[config.mk]
export PLATFORM = asap7
export DESIGN_NAME = lif_array
export DESIGN_NICKNAME = d
export VERILOG_FILES = /design/src/rtl/lif_array.sv
export SDC_FILE = /design/constraint.sdc
export NUM_CORES = 1
export LEC_CHECK = 0
export BUFFER_PORTS_ARGS = -buffer_cell BUFx2_ASAP7_75t_R
export CORE_MARGIN = 1.2
export CORE_UTILIZATION = 30
export CORNER = WC
export DETAILED_ROUTE_END_ITERATION = 10
export PLACE_DENSITY = 0.48
export SLEW_MARGIN = 10
export SYNTH_ARGS = -nofsm -noshare
export SYNTH_HDL_FRONTEND = slang
export SYNTH_SLANG_ARGS = --single-unit
[constraint.sdc]
# times in ps, capacitances in fF
create_clock -name clk -period 1730 [get_ports clk]
set_input_delay 346 -clock clk [delete_from_list [all_inputs] [get_ports clk]]
set_output_delay 346 -clock clk [all_outputs]
set_load 5 [all_outputs]
[src/rtl/lif_array.sv]
// Bank of leaky integrate-and-fire neurons with a shared runtime threshold and a saturating spike
// counter. Define LIF_REFRACTORY_EN to build per-channel refractory counters.
module lif_array #(
  parameter int unsigned N_CH         = 4,
  parameter int unsigned IN_W         = 4,
  parameter int unsigned STATE_W      = 8,
  parameter int unsigned LEAK_SHIFT   = 1,
  parameter int unsigned THR_RST      = 127,
  parameter int unsigned REFRAC_STEPS = 2,
  parameter int unsigned CNT_W        = 16
) (
  input  logic                    clk,
  input  logic                    rst_n,
  input  logic                    step,
  input  logic [N_CH*IN_W-1:0]    current,
  input  logic                    thr_wr,
  input  logic [STATE_W-1:0]      thr_data,
  input  logic                    cnt_clr,
  output logic [N_CH-1:0]         spike,
  output logic [N_CH*STATE_W-1:0] state,
  output logic [STATE_W-1:0]      threshold,
  output logic [CNT_W-1:0]        spike_total
);

  localparam int unsigned PopW = $clog2(N_CH + 1);

  logic [N_CH-1:0][STATE_W-1:0] state_q, state_d;
  logic [N_CH-1:0]              spike_q, spike_d;
  logic [STATE_W-1:0]           thr_q, thr_d;
  logic [CNT_W-1:0]             total_q, total_d;
  logic [STATE_W:0]             sum [N_CH];
  logic [STATE_W-1:0]           sat [N_CH];
  logic [PopW-1:0]              pop;
  logic [CNT_W:0]               total_sum;

`ifdef LIF_REFRACTORY_EN
  localparam logic [3:0] RefracInit = 4'(REFRAC_STEPS);
  logic [N_CH-1:0][3:0] refr_q, refr_d;
`endif

  always_comb begin
    state_d = state_q;
    spike_d = '0;
`ifdef LIF_REFRACTORY_EN
    refr_d  = refr_q;
`endif
    for (int i = 0; i < N_CH; i++) begin
      // One extra bit so the add can be clamped instead of wrapping.
      sum[i] = {1'b0, state_q[i] >> LEAK_SHIFT} + (STATE_W + 1)'(current[i*IN_W +: IN_W]);
      sat[i] = sum[i][STATE_W] ? '1 : sum[i][STATE_W-1:0];
      if (step) begin
`ifdef LIF_REFRACTORY_EN
        if (refr_q[i] != 4'd0) begin
          state_d[i] = '0;
          refr_d[i]  = refr_q[i] - 4'd1;
        end else begin
`else
        begin
`endif
          if (sat[i] >= thr_q) begin
            spike_d[i] = 1'b1;
            state_d[i] = '0;
`ifdef LIF_REFRACTORY_EN
            refr_d[i]  = RefracInit;
`endif
          end else begin
            state_d[i] = sat[i];
          end
        end
      end
    end
  end

  always_comb begin
    pop = '0;
    for (int i = 0; i < N_CH; i++) begin
      pop = pop + PopW'(spike_d[i]);
    end
    total_sum = {1'b0, total_q} + (CNT_W + 1)'(pop);
    // Clear wins over spikes landing in the same cycle.
    if (cnt_clr) begin
      total_d = '0;
    end else if (total_sum[CNT_W]) begin
      total_d = '1;
    end else begin
      total_d = total_sum[CNT_W-1:0];
    end
    thr_d = thr_wr ? thr_data : thr_q;
  end

  always_ff @(posedge clk) begin
    if (!rst_n) begin
      state_q <= '0;
      spike_q <= '0;
      thr_q   <= STATE_W'(THR_RST);
      total_q <= '0;
`ifdef LIF_REFRACTORY_EN
      refr_q  <= '0;
`endif
    end else begin
      state_q <= state_d;
      spike_q <= spike_d;
      thr_q   <= thr_d;
      total_q <= total_d;
`ifdef LIF_REFRACTORY_EN
      refr_q  <= refr_d;
`endif
    end
  end

  assign spike       = spike_q;
  assign state       = state_q;
  assign threshold   = thr_q;
  assign spike_total = total_q;

endmodule

==> results of run 1 <==
## state kept, by name, indices dropped and copies added (netlist names)
signal	count
spike_total	16
state	32
spike	4
threshold	8
## worst max-delay path, stage by stage
cell and delay, ps:
BUFx2 25, NAND2x1 22, MAJx2 46, MAJx2 45, FAx1 71, INVx1 31, OR3x1 56, AO32x1 48
AND2x2 31, AO32x1 51, AO21x1 45, FAx1 111, FAx1 47, INVx1 38, FAx1 66, INVx2 25
OR5x1 83, OR2x2 47, OR3x1 64, OR5x1 98, NOR2x1 78, OA21x2 59
## worst max path at each step
stage	to	cells after the start	slack, ps
2_1_floorplan	spike_total[14]	22	275
3_3_place_gp	spike_total[4]	22	190
3_5_place_dp	spike_total[4]	22	164
4_1_cts	spike_total[4]	22	261
5_1_grt	spike_total[4]	22	221
6_report	spike_total[4]	22	263
## cells in the final DEF, fill, tap and decap left out, types with 7 or more instances in the layout
master / count
NOR2x1: 22
OAI21x1: 8
OA21x2: 42
OR2x2: 16
BUFx4: 9
AND4x1: 15
OR3x1: 10
FAx1: 10
AO21x1: 32
DFFHQNx1: 60
NAND2x1: 28
AO32x1: 7
AND2x2: 22
MAJx2: 14
XNOR2x2: 29
INVx1: 80
OA211x2: 22
AND3x1: 15
BUFx2: 91
## area by class of cell
type                    instances  share of cell area [%]
multi-input cells             334                    53.4
flip-flops and latches         60                    24.8
repair buffers                 91                    9.39
inverters                      84                    5.28
well taps                     104                    4.29
clock buffers                  11                    2.21
clock inverters                 5                   0.681
## power by group through the flow
stage / combinational (mW) / sequential, mW / clock, mW
after floorplan: 0.0369 / 0.0403 / 0
after global placement: 0.0419 / 0.0414 / 0
after detailed placement: 0.0419 / 0.0414 / 0
after CTS: 0.0421 / 0.0401 / 0.0299
after global routing: 0.0438 / 0.0404 / 0.0309
final: 0.0418 / 0.0401 / 0.0292
## cells by family (layout without fill, tap and decap cells)
kind of cell / after synthesis / count (layout)
AOI/OAI and AO/OA: 141 / 141
xor gates and xnor gates: 30 / 30
adders and majority gates: 24 / 24
buffers and inverters: 127 / 191
DFF: 60 / 60
and+or+nand+nor: 139 / 139
## metal layers
layer	track usage, %	vias up	routed length [um]
M7	0	-	0
M1	-	1849	-
M5	1.84	0	49
M3	11.7	225	656
M4	2.23	52	111
M6	0	0	0
M2	14.2	2529	605
==> impl_metrics.env, run 1 <==
export IMPL_drt_iter0_markers=84
export IMPL_grt_max_degree=36
export IMPL_synth_top_area_share_pct=28.1
export IMPL_synth_area_top_cells="DFFHQNx1 (28%), XNOR2x2 (7.5%), OA21x2 (6.9%), INVx1 (5.6%), BUFx2 (4.6%)"
export IMPL_ctsHoldBuffers=0
export IMPL_start_kind="primary input"
export IMPL_multi_input_area_um2=37.7
export IMPL_setup_worst_path_class="in2reg"
export IMPL_synth_most_common_cell="INVx1"
export IMPL_grt_pass1_vias=4405
export IMPL_seqPwrFrac_pct=36.1
export IMPL_path_clk_slew_ps=37
export IMPL_drive_gt1_share_pct=46.5
export IMPL_worst_path_max_fanout=13
export IMPL_p_comb_share_pct=37.6
export IMPL_dpl_hpwl_mm=1.07
export IMPL_p_total_mw=0.111
export IMPL_clk_latency_ps=94
export IMPL_dieArea_um2=282
export IMPL_stdcell_area_um2=70.6
export IMPL_cap_violations=0
export IMPL_wl_mm=1.42
export IMPL_drcViolationCount=0
export IMPL_syn_num_nets=560
export IMPL_period_share_pct=84.8
export IMPL_r2r_cells=22
export IMPL_numCtsBuffers=9
export IMPL_rsz0062_at_grt="false"
export IMPL_dp_cells=673
export IMPL_async_reset_ff_share_pct=0
export IMPL_clkPwrFrac_pct=26.3
export IMPL_leakagePower_nw=908
export IMPL_startpoint="current[8]"
export IMPL_cellPowerDensity_nw_per_um2=1570
export IMPL_synth_ff_type="DFFHQNx1"
export IMPL_place_ws_ps=164
export IMPL_syn_inst=521
export IMPL_yosysUniqueCellTypes=38
export IMPL_tightest_slew_ps=213
export IMPL_clock_sinks=60
export IMPL_hold_start="spike_total[15]"
export IMPL_hold_ws_ps=83.8
export IMPL_arrival_ps=1537
export IMPL_crit_required_ps=1800
export IMPL_h_tree_depth=3
export IMPL_finalHoldViolCount=0
export IMPL_p_sw_mw=0.0386
export IMPL_regArea_um2=17.5
export IMPL_mappedNetlistArea_um2=62.2
export IMPL_routed_via_density=6.76
export IMPL_dieWidth_um=16.8
export IMPL_power_share_switching_pct=34.7
export IMPL_yosys_area_top_type="DFFHQNx1"
export IMPL_synthTopCellsByCount="INVx1 (80), DFFHQNx1 (60), OA21x2 (42)"
export IMPL_ir_drop_mv=0.351
export IMPL_drtAntennaViolNets=0
export IMPL_setup_tns_ps=0
export IMPL_reg2reg_from="state[17]"
export IMPL_regToRegSetupSlack_ps=408
export IMPL_num_nets_final=619
export IMPL_gp_congestion=0.531
export IMPL_synth_comb_area_leader="compound AO/OA/AOI/OAI gates"
export IMPL_num_rows=52
export IMPL_synth_fa_ha_area_share_pct=6.23
export IMPL_holdPathStages=1
export IMPL_status="complete, no violations"
export IMPL_crit_path_end_kind="flop"
export IMPL_relSlewSlack_pct=33.3
export IMPL_report_final_slew_viol_count=0
export IMPL_finalSetupViolCount=0
export IMPL_start_util_pct=31.0
export IMPL_fillCellCount=1008
export IMPL_synth_compound_area_share_pct=26.2
export IMPL_utilization_pct=35.2
export IMPL_clk_path_buf_depth=2
export IMPL_ys_seq_elements=60
export IMPL_final_cells=689
export IMPL_synth_warning_count=1
export IMPL_ios=89
export IMPL_grt_pass1_wl_mm=2.21
export IMPL_port_buffers=88
export IMPL_cts_setup_buffers=0
export IMPL_diodes=0
export IMPL_min_period_ps=1467
export IMPL_cts_tree="done"
export IMPL_die_y_um=16.8
export IMPL_synthXorXnorAreaFrac_pct=7.73
export IMPL_p_int_mw=0.0716
export IMPL_cts_root_buffer="BUFx4"
export IMPL_ys_seq_area_share_pct=28.1
export IMPL_skew_ps=6.83
export IMPL_fin_ws_ps=263
export IMPL_core_um2=201
export IMPL_dpl_cell_area_um2=68.6
export IMPL_synth_area_per_cell_um2=0.119
export IMPL_drtPass1Iterations=4
export IMPL_drt_wirelength_per_cell_um=2.06
export IMPL_regToRegEndpoint="spike_total[4]"
export IMPL_max_freq_mhz=682
export IMPL_cts_resized=0
export IMPL_hp_class="reg2reg"
export IMPL_area_growth_syn_to_layout_pct=13.5
export IMPL_synthSimpleGateAreaFrac_pct=20.4
export IMPL_grt_remaining_overflow=0
export IMPL_min_to="spike_total[15]"
export IMPL_grt_util_all_layers_pct=6.14
export IMPL_num_vias=4655
Note: power is estimated with default switching activity, not from simulation.
==> inputs of run 2 (changes only) <==
- ABC_AREA: not set -> 1
- PLACE_DENSITY: 0.48 -> 0.5
- clock period: 1730 -> 1260 ps (I/O delays scaled with it)
==> run 2 against run 1 <==
Via count decreased by 3.4%. Non-clock buffer count increased by 6. Global-route usage increased by 0.051 points. Area after synthesis increased by 1.1%. First-iteration DRC count decreased by 4.8%. Power increased by 4.1%. Highest routed layer unchanged.
==> impl_metrics.env, run 2 <==
export IMPL_status="complete, no violations"
export IMPL_diodes=0
export IMPL_power_share_switching_pct=31.2
export IMPL_leakagePower_nw=921
export IMPL_path_cells="BUFx2 -> INVx1 -> OAI21x1 -> AOI22x1 -> FAx1 -> INVx1 -> OR3x1 -> AO21x1 -> AO21x1 -> OAI21x1 -> NOR2x1 -> AOI21x1 -> NOR2x2 -> FAx1 -> FAx1 -> INVx1 -> FAx1 -> NAND2x1 -> NOR2x1 -> AND3x1 -> AND2x2 -> AND5x1 -> OA21x2"
export IMPL_grt_util_all_layers_pct=6.19
export IMPL_grt_pass1_vias=4487
export IMPL_place_ws_ps=-29.2
export IMPL_rsz0062_at_grt="false"
export IMPL_cts_tree="done"
export IMPL_area_growth_syn_to_layout_pct=16.2
export IMPL_drtPass1Iterations=4
export IMPL_grt_max_degree=27
export IMPL_routed_via_density=6.25
export IMPL_worst_path_max_fanout=12
export IMPL_max_freq_mhz=836
export IMPL_clk_path_buf_depth=2
export IMPL_cts_setup_buffers=0
export IMPL_start_kind="primary input"
export IMPL_fin_ws_ps=63.6
export IMPL_ios=89
export IMPL_mappedNetlistArea_um2=62.9
export IMPL_report_final_slew_viol_count=0
export IMPL_regToRegSetupSlack_ps=122
export IMPL_die_y_um=16.9
export IMPL_num_rows=53
export IMPL_min_period_ps=1196
export IMPL_drtAntennaViolNets=0
export IMPL_ir_drop_mv=0.456
export IMPL_fillCellCount=1028
export IMPL_dieArea_um2=285
export IMPL_dpl_hpwl_mm=1.13
export IMPL_multi_input_area_um2=39.3
export IMPL_start_util_pct=30.5
export IMPL_clock_sinks=60
export IMPL_synth_area_top_cells="DFFHQNx1 (28%), NAND2x1 (8.1%), AOI21x1 (7.2%), OAI21x1 (5.6%), XOR2x2 (5.4%)"
export IMPL_path_buf_inv=4
export IMPL_num_vias=4498
export IMPL_finalSetupViolCount=0
export IMPL_p_total_mw=0.116
export IMPL_crit_path_end_kind="flop"
export IMPL_relSlewSlack_pct=45.8
export IMPL_synth_top_area_share_pct=27.8
export IMPL_drive_gt1_share_pct=37.1
export IMPL_cp_top_family="simple AND/OR/NAND/NOR gates"
export IMPL_gp_congestion=0.559
export IMPL_h_tree_depth=3
export IMPL_path_clk_slew_ps=31
export IMPL_grt_pass1_wl_mm=2.21
export IMPL_holdPathStages=3
export IMPL_r2r_cells=22
export IMPL_cap_violations=0
export IMPL_arrival_ps=1264
export IMPL_ctsHoldBuffers=0
export IMPL_async_reset_ff_share_pct=0
export IMPL_p_comb_share_pct=27.2
export IMPL_skew_ps=6.25
export IMPL_synth_most_common_cell="INVx1"
export IMPL_cp_endpoint="spike_total[9]"
export IMPL_dieWidth_um=16.9
export IMPL_cp_depth=23
export IMPL_period_share_pct=94.9
export IMPL_final_cell_mix="BUFx2 (100), INVx1 (73), DFFHQNx1 (60)"
export IMPL_p_sw_mw=0.0361
export IMPL_syn_inst=523
export IMPL_ys_seq_area_share_pct=27.8
export IMPL_tightest_slew_ps=173
export IMPL_ys_seq_elements=60
export IMPL_regArea_um2=17.5
export IMPL_core_um2=206
export IMPL_yosys_area_top_type="DFFHQNx1"
export IMPL_crit_required_ps=1327
export IMPL_port_buffers=88
export IMPL_seqPwrFrac_pct=42.4
export IMPL_wl_mm=1.42
export IMPL_slowest_delay_ps=117
export IMPL_synth_warning_count=1
export IMPL_critical_path_slowest_cell="FAx1"
export IMPL_regToRegEndpoint="spike_total[9]"
export IMPL_largest_reg_flops=32
export IMPL_synth_ff_type="DFFHQNx1"
export IMPL_drt_wirelength_per_cell_um=1.98
export IMPL_synthTopCellsByCount="INVx1 (75), DFFHQNx1 (60), NAND2x1 (58)"
export IMPL_layout_commonest_cell="BUFx2"
export IMPL_finalHoldViolCount=0
export IMPL_numCtsBuffers=9
export IMPL_grt_remaining_overflow=0
export IMPL_yosysUniqueCellTypes=37
export IMPL_drt_iter0_markers=80
export IMPL_clkPwrFrac_pct=30.5
export IMPL_startpoint="current[9]"
export IMPL_syn_num_nets=562
export IMPL_crit_top_cell="FAx1"
export IMPL_synth_area_per_cell_um2=0.120
export IMPL_p_int_mw=0.0786
export IMPL_reg2reg_from="state[18]"
export IMPL_num_nets_final=649
export IMPL_clk_latency_ps=91
export IMPL_setup_worst_path_class="in2reg"
export IMPL_hp_class="reg2reg"
export IMPL_cellPowerDensity_nw_per_um2=1580
export IMPL_cts_resized=0
export IMPL_drcViolationCount=0
export IMPL_cts_root_buffer="BUFx4"
## run 2: cell types whose count changed in the layout (fill, tap and decap cells not counted), moves of 9 or more
| cell | before | now |
|---|---|---|
| OA21x2 | 42 | 29 |
| NAND2x1 | 28 | 58 |
| AOI21x1 | 3 | 39 |
| AND4x1 | 15 | 2 |
| OAI21x1 | 8 | 30 |
| BUFx2 | 91 | 100 |
| MAJx2 | 14 | 5 |
| NOR2x1 | 22 | 37 |
| OA211x2 | 22 | 0 |
| INVx2 | 4 | 17 |
| OR2x2 | 16 | 1 |
| XNOR2x2 | 29 | 7 |
| XOR2x2 | 1 | 21 |
## run 2: per-stage QoR
step / hold WS, ps / TNS (ps) / cell area, um2 / utilization [%] / std cells
final: 98.1 / 0 / 73.1 / 35.4 / 720
after global routing: 105 / 0 / 73.1 / 35.4 / 720
after CTS: 98.9 / 0 / 73.1 / 35.4 / 720
after detailed placement: 98.5 / -346 / 71.4 / 34.6 / 705
after global placement: 97.8 / -157 / 71.4 / 34.6 / 705
after floorplan: 109 / 0 / 62.9 / - / 523
## run 2: cells by family (layout without fill, tap and decap cells)
kind of cell / after synthesis / after routing / share of synthesized area [%]
and+or+nand+nor: 154 / 154 / 23.9
buffers and inverters: 113 / 204 / 9.69
AOI/OAI and AO/OA: 152 / 152 / 26.9
adders and majority gates: 15 / 15 / 4.29
DFF: 60 / 60 / 27.8
xor gates and xnor gates: 29 / 29 / 7.42
## run 2: final cells by class
cell class	instances	area share [%]
clock buffers	15	2.39
inverters	92	5.98
multi-input cells	350	53.8
flip-flops and latches	60	23.9
well taps	106	4.23
repair buffers	97	9.67
## run 2: worst min path at each step
stage / startpoint / end / slack, ps
6_report: state[8] / state[8] / 98
3_5_place_dp: state[8] / state[8] / 98
4_1_cts: state[8] / state[8] / 99
2_1_floorplan: spike_total[13] / spike_total[13] / 109
5_1_grt: state[8] / state[8] / 105
3_3_place_gp: state[24] / state[24] / 98
## run 2: power by group through the flow
stage                     Sequential (mW)  Combinational, mW  Clock, mW
after CTS                          0.0490             0.0318     0.0364
after floorplan                    0.0495             0.0272          0
after global placement             0.0506             0.0315          0
after global routing               0.0491             0.0331     0.0381
final                              0.0490             0.0314     0.0352
after detailed placement           0.0506             0.0317          0
## run 2: worst register-to-register path, stage by stage (launching register included)
cell and delay, ps:
DFFHQNx1 110, INVx1 32, OA22x2 42, AOI22x1 20
FAx1 60, INVx1 35, OR3x1 63, AO21x1 44
AO21x1 46, OAI21x1 19, NOR2x1 21, AOI21x1 31
NOR2x2 25, FAx1 117, FAx1 46, INVx1 35
FAx1 56, NAND2x1 36, NOR2x1 27, AND3x1 46
AND2x2 42, AND5x1 107, OA21x2 59
## run 2: routing by layer
metal | global-route usage (%) | up-vias | wire length [um]
M1 | - | 1827 | -
M6 | 0 | 0 | 0
M3 | 12.1 | 184 | 671
M2 | 13.5 | 2437 | 583
M5 | 1.77 | 0 | 48
M4 | 2.86 | 50 | 122
M7 | 0 | - | 0
==> inputs of run 3 (changes only) <==
- ABC_AREA: 1 -> not set
- RECOVER_POWER: not set -> 25
==> run 3 against run 2 <==
Die area fell by 0.92%. Register-to-register slack got worse by 74 ps. Worst hold slack got worse by 12 ps. Sequential share of layout area fell by 0.45 points. Critical path type unchanged. Critical endpoint is now spike_total[2]. Critical path depth did not move. First-iteration DRC count rose by 31%. Global-route usage rose by 0.13 points. Clock power rose by 6.0%.
==> impl_metrics.env, run 3 (synthesized netlist as in run 1, its figures left out) <==
export IMPL_h_tree_depth=3
export IMPL_min_period_ps=1244
export IMPL_hp_class="reg2reg"
export IMPL_wl_mm=1.43
export IMPL_rsz0062_at_grt="true"
export IMPL_power_share_switching_pct=34.1
export IMPL_dpl_cell_area_um2=71.7
export IMPL_skew_ps=6.37
export IMPL_cellPowerDensity_nw_per_um2=2080
export IMPL_start_kind="primary input"
export IMPL_regToRegSetupSlack_ps=48
export IMPL_cap_violations=0
export IMPL_max_freq_mhz=804
export IMPL_report_final_slew_viol_count=0
export IMPL_routed_via_density=6.52
export IMPL_num_rows=52
export IMPL_grt_util_all_layers_pct=6.33
export IMPL_setup_tns_ps=0
export IMPL_cts_root_buffer="BUFx4"
export IMPL_clk_path_buf_depth=2
export IMPL_port_buffers=88
export IMPL_core_um2=201
export IMPL_grt_pass1_vias=4620
export IMPL_largest_reg_flops=32
export IMPL_grt_pass1_wl_mm=2.28
export IMPL_numCtsBuffers=9
export IMPL_dieWidth_um=16.8
export IMPL_finalHoldViolCount=0
export IMPL_layout_commonest_cell="BUFx2"
export IMPL_relSlewSlack_pct=32.1
export IMPL_p_comb_share_pct=40.7
export IMPL_clock_sinks=60
export IMPL_gp_congestion=0.524
export IMPL_arrival_ps=1314
export IMPL_finalSetupViolCount=0
export IMPL_cts_tree="done"
export IMPL_dpl_hpwl_mm=1.11
export IMPL_crit_required_ps=1330
export IMPL_ir_drop_mv=0.661
export IMPL_ios=89
export IMPL_final_cell_mix="BUFx2 (134), INVx1 (79), DFFHQNx1 (60)"
export IMPL_crit_path_end_kind="flop"
export IMPL_grt_max_degree=37
export IMPL_period_share_pct=98.7
export IMPL_drcViolationCount=0
export IMPL_drt_wirelength_per_cell_um=1.94
export IMPL_stdcell_area_um2=74.5
export IMPL_fillCellCount=1036
export IMPL_status="complete, no violations"
export IMPL_area_growth_syn_to_layout_pct=19.7
export IMPL_start_util_pct=31.0
export IMPL_drtPass1Iterations=4
export IMPL_utilization_pct=37.1
export IMPL_drt_iter0_markers=105
export IMPL_p_int_mw=0.101
export IMPL_grt_remaining_overflow=0
export IMPL_p_sw_mw=0.0530
export IMPL_tightest_slew_ps=217
export IMPL_die_y_um=16.8
export IMPL_seqPwrFrac_pct=35.3
export IMPL_clk_latency_ps=92
export IMPL_clkPwrFrac_pct=24.0
export IMPL_num_nets_final=668
export IMPL_drive_gt1_share_pct=51.1
export IMPL_num_vias=4809
export IMPL_setup_worst_path_class="in2reg"
export IMPL_drtAntennaViolNets=0
export IMPL_path_clk_slew_ps=33
export IMPL_worst_path_max_fanout=5
export IMPL_leakagePower_nw=989
export IMPL_diodes=0
export IMPL_dieArea_um2=282
-- run 3: cell count changes in the layout (fill, tap and decap cells not counted), moves of 20 or more --
cell / change
BUFx2: +34
OAI21x1: -22
AOI21x1: -36
XOR2x2: -20
XNOR2x2: +22
OA211x2: +22
NAND2x1: -31
-- run 3: per-layer routing --
metal / GRT usage (%) / vias to the layer above / wire length [um]
M1: - / 1947 / -
M2: 14.2 / 2583 / 593
M3: 12.3 / 220 / 680
M4: 2.09 / 59 / 102
M5: 2.21 / 0 / 55
M6: 0 / 0 / 0
M7: 0 / - / 0
-- run 3: area by class of cell --
type | count | area (um2) | area share [%]
Multi-Input combinational cell | 334 | 37.8 | 50.7
Sequential cell | 60 | 17.5 | 23.5
Timing Repair Buffer | 140 | 10.5 | 14.2
Inverter | 84 | 3.75 | 5.03
Tap cell | 104 | 3.03 | 4.07
Clock buffer | 12 | 1.55 | 2.07
Clock inverter | 4 | 0.350 | 0.470
-- run 3: final timing paths --
check | to | cells past startpoint | from
max | spike_total[2] | 23 | current[8]
min | spike_total[15] | 1 | spike_total[15]
max reg2reg | spike_total[2] | 23 | state[17]
min reg2reg | spike_total[15] | 1 | spike_total[15]
-- run 3: critical path, cell delays in order --
cell,delay (ps)
BUFx12f,17
NAND2x2,12
MAJx2,46
MAJx2,48
FAx1,50
INVx1,24
OR3x1,55
AO32x1,51
AND2x2,31
AO32x1,48
AO21x2,47
FAx1,106
FAx1,46
INVx1,37
FAx1,51
INVx2,22
OR5x1,76
OR2x2,43
OR3x1,47
OR5x1,92
NOR2x1,36
BUFx3,41
OA21x2,33
-- run 3: repair_timing --
| item | 4_1_cts | 5_1_grt |
|---|---|---|
| gates resized for setup | 1 | 6 |
| pin swaps | 10 | 19 |
| setup buffers | 4 | 4 |
| hold buffers | 0 | 0 |
| cloned | 1 | 0 |
| setup endpoints to repair | 13 | 15 |
-- run 3: per-stage QoR --
| step | instances | total power, mW | hold slack, ps | setup WS [ps] |
|---|---|---|---|---|
| after floorplan | 521 | 0.106 | 80.3 | -92.3 |
| after global placement | 713 | 0.119 | 83.8 | -93.3 |
| after detailed placement | 713 | 0.120 | 86.0 | -106 |
| after CTS | 734 | 0.156 | 86.1 | 3.49 |
| after global routing | 738 | 0.161 | 90.0 | -24.8 |
| final | 738 | 0.155 | 85.9 | 16.3 |
-- run 3: power by group through the flow --
| stage | Sequential (mW) | Combinational (mW) | Clock (mW) |
|---|---|---|---|
| 2_1_floorplan | 0.0553 | 0.0505 | 0 |
| 3_3_place_gp | 0.0565 | 0.0629 | 0 |
| 3_5_place_dp | 0.0565 | 0.0633 | 0 |
| 4_1_cts | 0.0548 | 0.0636 | 0.0380 |
| 5_1_grt | 0.0551 | 0.0664 | 0.0395 |
| 6_report | 0.0547 | 0.0632 | 0.0373 |
